## src/rtl/uart_alu_interface.sv

```systemverilog
// Byte-level control stage: collects A, B and opcode bytes from the UART receiver, presents them to the ALU,
// and hands the result to the UART transmitter. Optional inter-byte timeout is enabled by defining IFACE_TIMEOUT_EN.
module uart_alu_interface #(
    parameter int DATA_WIDTH     = 8,
    parameter int OP_WIDTH       = 6,
    parameter int TIMEOUT_CYCLES = 1_000_000
) (
    input  logic                  clk,
    input  logic                  reset,
    input  logic                  i_rx_done_bit,
    input  logic [DATA_WIDTH-1:0] i_rx_data_byte,
    input  logic [DATA_WIDTH-1:0] i_alu_result,
    input  logic                  i_tx_done_bit,
    output logic [DATA_WIDTH-1:0] o_alu_a,
    output logic [DATA_WIDTH-1:0] o_alu_b,
    output logic [OP_WIDTH-1:0]   o_alu_op,
    output logic [DATA_WIDTH-1:0] o_tx_data_byte,
    output logic                  o_tx_signal,
    output logic                  o_busy,
    output logic                  o_timeout
);

    typedef enum logic [2:0] {
        WAIT_A,
        WAIT_B,
        WAIT_OP,
        COMPUTE,
        SEND,
        WAIT_TX
    } state_t;

    state_t state_reg, state_next;
    logic   timeout_hit;
    logic   collecting;

    assign collecting = (state_reg == WAIT_B) || (state_reg == WAIT_OP);

`ifdef IFACE_TIMEOUT_EN
    localparam int CNT_W = (TIMEOUT_CYCLES > 1) ? $clog2(TIMEOUT_CYCLES) : 1;

    logic [CNT_W-1:0] cnt_reg;
    logic             timeout_reg;

    // A byte arriving on the terminal count still wins over the abort.
    assign timeout_hit = collecting && !i_rx_done_bit &&
                         (cnt_reg == CNT_W'(TIMEOUT_CYCLES - 1));

    always_ff @(posedge clk or posedge reset) begin
        if (reset) begin
            cnt_reg     <= '0;
            timeout_reg <= 1'b0;
        end else begin
            timeout_reg <= timeout_hit;
            if (collecting && !i_rx_done_bit && !timeout_hit)
                cnt_reg <= cnt_reg + 1'b1;
            else
                cnt_reg <= '0;
        end
    end

    assign o_timeout = timeout_reg;
`else
    assign timeout_hit = 1'b0;
    assign o_timeout   = 1'b0;
`endif

    always_ff @(posedge clk or posedge reset) begin
        if (reset)
            state_reg <= WAIT_A;
        else
            state_reg <= state_next;
    end

    always_comb begin
        state_next = state_reg;
        case (state_reg)
            WAIT_A:  if (i_rx_done_bit) state_next = WAIT_B;
            WAIT_B: begin
                if (i_rx_done_bit)    state_next = WAIT_OP;
                else if (timeout_hit) state_next = WAIT_A;
            end
            WAIT_OP: begin
                if (i_rx_done_bit)    state_next = COMPUTE;
                else if (timeout_hit) state_next = WAIT_A;
            end
            COMPUTE: state_next = SEND;
            SEND:    state_next = WAIT_TX;
            WAIT_TX: if (i_tx_done_bit) state_next = WAIT_A;
            default: state_next = WAIT_A;
        endcase
    end

    // Datapath registers load only in their own state, so late bytes never disturb a frame in flight.
    always_ff @(posedge clk or posedge reset) begin
        if (reset) begin
            o_alu_a        <= '0;
            o_alu_b        <= '0;
            o_alu_op       <= '0;
            o_tx_data_byte <= '0;
            o_tx_signal    <= 1'b0;
        end else begin
            o_tx_signal <= (state_reg == SEND);
            case (state_reg)
                WAIT_A:  if (i_rx_done_bit) o_alu_a  <= i_rx_data_byte;
                WAIT_B:  if (i_rx_done_bit) o_alu_b  <= i_rx_data_byte;
                WAIT_OP: if (i_rx_done_bit) o_alu_op <= i_rx_data_byte[OP_WIDTH-1:0];
                COMPUTE: o_tx_data_byte <= i_alu_result;
                default: ;
            endcase
        end
    end

    assign o_busy = (state_reg == COMPUTE) || (state_reg == SEND) || (state_reg == WAIT_TX);

endmodule
```

## config.mk

```make
export PLATFORM = ihp-sg13g2
export DESIGN_NAME = uart_alu_interface
export DESIGN_NICKNAME = d
export VERILOG_FILES = /design/src/rtl/uart_alu_interface.sv
export SDC_FILE = /design/constraint.sdc
export NUM_CORES = 1
export LEC_CHECK = 0
export ABC_AREA = 1
export BUFFER_PORTS_ARGS = -buffer_cell sg13g2_buf_2
export CAP_MARGIN = 10
export CORE_MARGIN = 20
export CORE_UTILIZATION = 45
export DETAILED_ROUTE_END_ITERATION = 7
export GPL_ROUTABILITY_DRIVEN = 0
export PLACE_DENSITY = 0.76
export REMOVE_ABC_BUFFERS = 1
export SYNTH_ARGS = -nofsm -noshare
export SYNTH_HDL_FRONTEND = slang
export SYNTH_SLANG_ARGS = --single-unit
```

## constraint.sdc

```tcl
create_clock -name clk -period 1.1 [get_ports clk]
set_clock_uncertainty 0.05 [all_clocks]
set_input_delay 0.275 -clock clk [delete_from_list [all_inputs] [get_ports clk]]
set_output_delay 0.275 -clock clk [all_outputs]
set_load 0.05 [all_outputs]
```

==> results of run 1 <==
## cell usage in the layout (no fill, tap or decap), types with 3 or more instances in the layout
cell type | synthesis | routed
buf_1 | 1 | 17
buf_2 | 0 | 52
buf_4 | 4 | 10
dfrbpq_1 | 34 | 31
dfrbpq_2 | 0 | 3
inv_1 | 20 | 26
nand2_1 | 37 | 37
nand3_1 | 5 | 5
nor2_2 | 3 | 3
o21ai_1 | 30 | 30
## area by class of cell
cell class,instances,area (um2)
sequential,34,1670
tie,1,7.26
inverter,22,127
fill,319,2140
clock inverter,6,32.7
multi-input combinational,83,702
timing repair buffer,71,633
clock buffer,9,131
## critical path, delay by kind of cell (launching register included)
family                 cells  cell delay, ns
buffers and inverters      1            0.10
AO/OA/AOI/OAI              2            0.14
flip-flops                 1            0.24
## cells by family after synthesis
group | share of synthesized area, %
AND/OR/NAND/NOR | 15.1
buffers and inverters | 9.93
AO/OA/AOI/OAI | 11.4
flip-flops | 63.3
other | 0.276
## Yosys cell counts
cell / number / area share, %
nand2_1: 37 / 10
dfrbpq_1: 34 / 63
o21ai_1: 30 / 10
inv_1: 20 / 4.1
nand3_1: 5 / 1.7
buf_4: 4 / 2.2
a21oi_1: 3 / 1.0
nor2_2: 3 / 1.2
nand2_2: 2 / 0.83
nand4_1: 2 / 0.83
buf_1: 1 / 0.28
buf_16: 1 / 1.7
buf_8: 1 / 0.90
inv_2: 1 / 0.28
inv_4: 1 / 0.41
nor2_1: 1 / 0.28
tielo: 1 / 0.28
## metrics by stage
| step | hold slack (ns) | instances | setup WS [ns] |
|---|---|---|---|
| after floorplan | 0.275 | 140 | -0.0225 |
| after global placement | 0.227 | 206 | 0.102 |
| after detailed placement | 0.233 | 206 | 0.0824 |
| after CTS | 0.164 | 221 | 0.000851 |
| after global routing | 0.157 | 226 | -0.00502 |
| final | 0.174 | 226 | 0.0736 |
## power groups by stage
stage | clock network (mW) | registers [mW] | logic [mW]
2_1_floorplan | 0 | 3.47 | 0.476
3_3_place_gp | 0 | 2.67 | 1.89
3_5_place_dp | 0 | 2.69 | 1.93
4_1_cts | 0.628 | 2.68 | 1.93
5_1_grt | 0.683 | 2.71 | 2.14
6_report | 0.612 | 2.66 | 2.00
## metal layers
metal | wire length, um | share of wire, % | GRT usage [%]
Metal2 | 2680 | 51 | 12.9
Metal3 | 2540 | 48 | 9.57
Metal4 | 85 | 1.6 | 0
Metal5 | 0 | 0 | 0
## worst max-delay path by stage
stage / from / end / slack [ns] / cells after the start
final: state_reg[2] / o_busy / 0.07 / 3
after global routing: state_reg[2] / o_busy / -0.005 / 3
after CTS: state_reg[2] / o_busy / 0.0009 / 3
after detailed placement: i_rx_done_bit / o_alu_b[2] / 0.08 / 6
after global placement: i_rx_done_bit / o_alu_b[2] / 0.10 / 6
after floorplan: reset / o_alu_a[0] / -0.02 / 1
## repair_timing
action                     CTS  global route
setup buffers                0             5
hold buffers                 0             0
gates resized for setup      2             4
setup endpoints to repair    1             1
==> summary.txt, run 1 <==
Netlist cell types: 17
clock sink count: 34
Setup TNS: 0 ns
Yosys reg bits: 34
IO Pins: 53
Hold Crit Start: i_alu_result[6]
max-fanout violation count: 0
FF-to-FF Start: state_reg[0]
FF-to-FF setup slack: 0.08 ns
Pint: 3.35 mW
DRT antenna net count: 0
GR Overflow Total: 0
Clock Latency Late Sink: 0.22 ns
die width: 116 um
Switching Share: 36.5%
worst r2r dst: o_alu_b[2]
VDD IR max: 13.0 mV
Worst-Margin Slew: 0.223 ns
vias in the first global route: 1237
hold endpoint: o_tx_data_byte[6]
Yosys Warn Count: 1
Site Rows: 19
GRT Util Overall: 5.52%
Port Buffers: 51
Initial Utilization: 48.3%
Final Hold Vio Count: 0
post-layout util: 60.7%
endpoints failing setup: 0
max_slew headroom: 91.1%
wire length per cell: 23.5 um
logic gate share of total power: 37.9%
antenna violations before repair: 0
CP Capture Type: output pin
Synth Instances: 147
Pwr Density: 1600 nW/um2
Final Total Pwr: 5.27 mW
final period utilization: 93.3%
DIE AREA: 13600 um2
Psw: 1.92 mW
Mean Syn Cell Area: 17.9 um2
leak pwr: 148 nW
clock network power share: 11.6%
status: complete, no violations
Final Routed Wirelength: 5310 um
CTS tree: built
number of CTS-inserted buffers: 9
Seq/Total Area, Yosys: 63.3%
registers with the most flip-flops: o_alu_a (8), o_alu_b (8), o_tx_data_byte (8)
largest net degree at the start of global routing: 9
CTS H-Tree Depth: 3
chip height: 116 um
Max Cap Violations: 0
Max Clock Freq: 0.974 GHz
HP Class: in -> reg
# Taps: 0
ANT cells: 0
DP Area: 3080 um2
drt drc: 0
WP data required: 0.77 ns
clk slew on worst S/H paths: 0.04 ns
Post-DP HPWL: 4200 um
Crit-path slowest cell: dfrbpq_2
clk root buf: buf_4
fin. max-slew vios: 0
Max Buffers Root-to-Sink: 2
DR pass1 iterations: 4
global-route wire length before repair: 8090 um
Post-Syn Area: 2630 um2
area grow syn2layout: 25.6%
Avg Vias per Cell: 5.20
fin nets: 242
fraction of layout cells with a size suffix above 1: 32.7%
Final min period: 1.03 ns
arrival time at the worst endpoint: 0.70 ns
Vias: 1175
DR iter-0 viols: 74
Seq pwr share: 50.5%
Worst Setup Start Kind: flip-flop
fin area: 3300 um2
Core ar.: 5450 um2
CP Cell Sequence: a21oi_1, a21oi_2, buf_8
reg2reg path depth: 6
max incr delay on CP: 0.24 ns
Worst Path Max Fanout: 6
WS Path Type: reg -> out
Worst Hold Depth: 3
No activity file was read; power rests on OpenSTA's default activity.
==> inputs of run 2 (changes only) <==
--- a/config.mk
+++ b/config.mk
@@ -13,6 +13,7 @@
 export DETAILED_ROUTE_END_ITERATION = 7
 export GPL_ROUTABILITY_DRIVEN = 0
 export PLACE_DENSITY = 0.76
+export RECOVER_POWER = 25
 export REMOVE_ABC_BUFFERS = 1
 export SYNTH_ARGS = -nofsm -noshare
 export SYNTH_HDL_FRONTEND = slang
==> summary.txt, run 2 (same netlist as run 1, synthesis figures left out) <==
status: complete, no violations
Switching Share: 36.5%
wire length per cell: 23.5 um
Final Routed Wirelength: 5310 um
IO Pins: 53
Pint: 3.35 mW
max incr delay on CP: 0.24 ns
most frequent cells in the layout: buf_2 (51), nand2_1 (37), dfrbpq_1 (31), o21ai_1 (30), inv_1 (26)
most common cell after layout, fill and taps aside: buf_2
Max Buffers Root-to-Sink: 2
WP data required: 0.77 ns
Final Hold Vio Count: 0
CTS H-Tree Depth: 3
DRT antenna net count: 0
Worst Setup Start Kind: flip-flop
Worst Path Max Fanout: 6
Site Rows: 19
worst r2r dst: o_alu_b[2]
Seq pwr share: 50.5%
VDD IR max: 13.0 mV
DIE AREA: 13600 um2
Vias: 1177
clock network power share: 11.6%
Initial Utilization: 48.3%
clock sink count: 34
WP buf/inv: 1
Crit. Startpoint: state_reg[2]
Setup TNS: 0 ns
# Taps: 0
CP Capture Type: output pin
number of CTS-inserted buffers: 9
Port Buffers: 51
antenna violations before repair: 0
Setup WS pre-CTS: 0.0824 ns
post-layout util: 60.6%
Core ar.: 5450 um2
endpoints failing setup: 0
DR pass1 iterations: 4
fin nets: 242
Avg Vias per Cell: 5.21
Max Cap Violations: 0
WS Path Type: reg -> out
Post-DP HPWL: 4200 um
Worst path top cell family by delay: flip-flops
area grow syn2layout: 25.5%
Psw: 1.92 mW
max-fanout violation count: 0
vias in the first global route: 1237
wl on Metal2: 2680 um
fin. max-slew vios: 0
largest net degree at the start of global routing: 9
Final min period: 1.03 ns
Pwr Density: 1600 nW/um2
CTS tree: built
WL Metal4: 85 um
fraction of layout cells with a size suffix above 1: 32.3%
DR iter-0 viols: 74
Max Clock Freq: 0.974 GHz
CP Cell Sequence: a21oi_1, a21oi_2, buf_8
final setup margin: 0.0733 ns
drt drc: 0
CP endpoint: o_busy
HP Class: in -> reg
Crit-path slowest cell: dfrbpq_2
Worst Hold Depth: 3
final period utilization: 93.3%
FF-to-FF Start: state_reg[0]
Worst-Margin Slew: 0.223 ns
reg2reg path depth: 6
Metal3 WL: 2540 um
logic gate share of total power: 37.9%
clk slew on worst S/H paths: 0.04 ns
max_slew headroom: 91.1%
die width: 116 um
# hold bufs at CTS: 0
leak pwr: 148 nW
ANT cells: 0
registers with the most flip-flops: o_alu_a (8), o_alu_b (8), o_tx_data_byte (8)
global-route wire length before repair: 8090 um
GRT Util Overall: 5.52%
chip height: 116 um
arrival time at the worst endpoint: 0.70 ns
clk root buf: buf_4
FF-to-FF setup slack: 0.08 ns
GR Overflow Total: 0
Clock Latency Late Sink: 0.22 ns
critical path depth in cells: 3
## run 2: cell type report
type	count	area, um2
multi-input combinational	83	702
inverter	22	127
clock buffer	9	131
timing repair buffer	71	631
tie	1	7.26
fill	320	2140
sequential	34	1670
clock inverter	6	32.7
## run 2: timing repair
action | CTS | global route
endpoints found under the hold margin | 0 | 0
resized for setup | 2 | 4
setup endpoints to repair | 1 | 1
setup buffers | 0 | 5
## run 2: metal layers
metal   vias to the layer above  part of all wire (%)  track usage [%]
Metal5                        -                     0                0
Metal4                        0                   1.6                0
Metal3                       13                    48             9.57
Metal2                      519                    50             12.9
Metal1                      645                     -                -
## run 2: how the worst min path moves through the flow
stage	startpoint	endpoint	slack [ns]
2_1_floorplan	state_reg[0]	state_reg[0]	0.28
3_3_place_gp	o_alu_b[4]	o_alu_b[4]	0.23
3_5_place_dp	o_tx_data_byte[6]	o_tx_data_byte[6]	0.23
4_1_cts	i_alu_result[0]	o_tx_data_byte[0]	0.16
5_1_grt	i_alu_result[0]	o_tx_data_byte[0]	0.16
6_report	i_alu_result[6]	o_tx_data_byte[6]	0.17
## run 2: through the flow
stage	hold WS, ns	std cells	instance area [um2]	total power, mW
finish	0.174	226	3300	5.27
global route	0.157	226	3300	5.53
floorplan	0.275	140	2500	3.95
detailed placement	0.233	206	3080	4.62
CTS	0.164	221	3250	5.24
global placement	0.227	206	3080	4.56
## run 2: power groups by stage
| stage | logic, mW | registers [mW] | clock network, mW |
|---|---|---|---|
| 4_1_cts | 1.93 | 2.68 | 0.628 |
| 3_3_place_gp | 1.89 | 2.67 | 0 |
| 6_report | 2.00 | 2.66 | 0.612 |
| 3_5_place_dp | 1.93 | 2.69 | 0 |
| 5_1_grt | 2.14 | 2.71 | 0.683 |
| 2_1_floorplan | 0.476 | 3.47 | 0 |
## run 2: worst reg2reg max path, delay by kind of cell (launching register included)
| kind | cells | stage delay [ns] |
|---|---|---|
| buf+inv | 3 | 0.34 |
| flops | 1 | 0.21 |
| simple gates | 2 | 0.20 |
| compound gates | 1 | 0.10 |
==> inputs of run 3 (changes only) <==
--- a/config.mk
+++ b/config.mk
@@ -9,10 +9,10 @@
 export BUFFER_PORTS_ARGS = -buffer_cell sg13g2_buf_2
 export CAP_MARGIN = 10
 export CORE_MARGIN = 20
-export CORE_UTILIZATION = 45
+export CORE_UTILIZATION = 48
 export DETAILED_ROUTE_END_ITERATION = 7
 export GPL_ROUTABILITY_DRIVEN = 0
-export PLACE_DENSITY = 0.76
+export PLACE_DENSITY = 0.78
 export RECOVER_POWER = 25
 export REMOVE_ABC_BUFFERS = 1
 export SYNTH_ARGS = -nofsm -noshare
==> constraint.sdc (replaced) <==
create_clock -name clk -period 1.15 [get_ports clk]
set_clock_uncertainty 0.05 [all_clocks]
set_input_delay 0.2875 -clock clk [delete_from_list [all_inputs] [get_ports clk]]
set_output_delay 0.2875 -clock clk [all_outputs]
set_load 0.05 [all_outputs]
==> summary.txt, run 3 (same netlist as run 1, synthesis figures left out) <==
grt peak-use layer: Metal2
Port Buffers: 51
Avg Vias per Cell: 5.06
fraction of layout cells with a size suffix above 1: 32.6%
largest net degree at the start of global routing: 9
Max Buffers Root-to-Sink: 2
DR pass1 iterations: 4
VDD IR max: 13.0 mV
CTS tree: built
max-fanout violation count: 0
CP Cell Sequence: a21oi_1, a21oi_2, buf_8
GRT Util Overall: 6.04%
antenna violations before repair: 0
RSZ-0062 raised after global routing: false
status: complete, no violations
WS Path Type: reg -> out
Setup TNS: 0 ns
GR Overflow Total: 0
Pwr Density: 1540 nW/um2
# Taps: 0
CP Capture Type: output pin
clk root buf: buf_4
final period utilization: 92.5%
most frequent cells in the layout: buf_2 (51), nand2_1 (37), dfrbpq_1 (31), o21ai_1 (30), inv_1 (26)
Final Hold Vio Count: 0
post-layout util: 65.2%
Max Cap Violations: 0
Post-CTS Setup Inserts: 0
leak pwr: 128 nW
WP data required: 0.81 ns
clock sink count: 34
max_slew headroom: 89.4%
fin nets: 237
die width: 114 um
Crit-path slowest cell: dfrbpq_2
grt Metal4 use: 0%
Clock Latency Late Sink: 0.22 ns
HP Class: in -> reg
Worst Path Max Fanout: 7
Worst Setup Start Kind: flip-flop
Site Rows: 18
chip height: 114 um
Initial Utilization: 52.7%
Finished Layout Cells: 221
number of CTS-inserted buffers: 9
GR Util Metal2: 14.5%
global-route wire length before repair: 7980 um
vias in the first global route: 1182
most common cell after layout, fill and taps aside: buf_2
clk slew on worst S/H paths: 0.04 ns
Post-DP HPWL: 4260 um
Worst-Margin Slew: 0.266 ns
Core ar.: 5000 um2
CTS H-Tree Depth: 3
area grow syn2layout: 23.9%
GRT Metal3 Usage: 10.2%
endpoints failing setup: 0
Final Routed Wirelength: 5200 um
DIE AREA: 13000 um2
Max Clock Freq: 0.940 GHz
arrival time at the worst endpoint: 0.73 ns
wire length per cell: 23.5 um
# fillers: 249
Vias: 1118
fin. max-slew vios: 0
IO Pins: 53
DR iter-0 viols: 95
drt drc: 0
max incr delay on CP: 0.23 ns
placed instance count: 206
Final min period: 1.06 ns
ANT cells: 0
DRT antenna net count: 0
registers with the most flip-flops: o_alu_a (8), o_alu_b (8), o_tx_data_byte (8)
run 3: cell count changes in the layout (fill, tap and decap cells not counted):
cell,delta
buf_4,-1
buf_1,-4
run 3: final timing paths:
check | end | cells after the start | slack (ns) | startpoint
max in group asynchronous | o_alu_b[4] | 3 | 0.43 | reset
min | o_tx_data_byte[2] | 3 | 0.19 | i_alu_result[2]
min reg2reg | o_alu_a[2] | 2 | 0.24 | o_alu_a[2]
max | o_busy | 3 | 0.09 | state_reg[1]
max reg2reg | o_alu_b[4] | 5 | 0.16 | state_reg[1]
min in group asynchronous | o_alu_op[5] | 2 | 0.33 | reset
run 3: layer usage:
metal   part of all wire, %  routed length (um)
Metal5                 0.63                  33
Metal4                  1.2                  64
Metal3                   49                2560
Metal2                   49                2540
run 3: layout make-up:
class / instances / area (um2) / share of cell area, %
flip-flops and latches: 34 / 1670 / 51.3
multi-input cells: 83 / 702 / 21.5
repair buffers: 66 / 588 / 18.0
clock buffers: 9 / 131 / 4.01
inverters: 22 / 127 / 3.90
clock inverters: 6 / 32.7 / 1.00
tie cells: 1 / 7.26 / 0.223
run 3: worst max-delay path, delay by kind of cell, from the launching register on:
kind / cells / cell delay (ns)
buffers and inverters: 1 / 0.10
DFF: 1 / 0.23
AOI/OAI and AO/OA: 2 / 0.17
run 3: metrics by stage:
stage / hold slack, ns / power (mW) / cell area (um2) / setup slack, ns
2_1_floorplan: 0.275 / 3.77 / 2500 / 0.0150
3_5_place_dp: 0.230 / 4.42 / 3070 / 0.118
3_3_place_gp: 0.226 / 4.35 / 3070 / 0.160
5_1_grt: 0.166 / 5.27 / 3260 / 0.0154
4_1_cts: 0.178 / 5.00 / 3230 / 0.00771
6_report: 0.194 / 5.00 / 3260 / 0.0862
run 3: power breakdown:
| group | internal [mW] | switching, mW |
|---|---|---|
| registers | 2.35 | 0.208 |
| logic | 0.527 | 1.34 |
| clock network | 0.302 | 0.272 |
run 3: timing repair:
action                                  4_1_cts  5_1_grt
resized for setup                             0        6
endpoints found under the setup margin        0        1
hold buffers                                  0        0
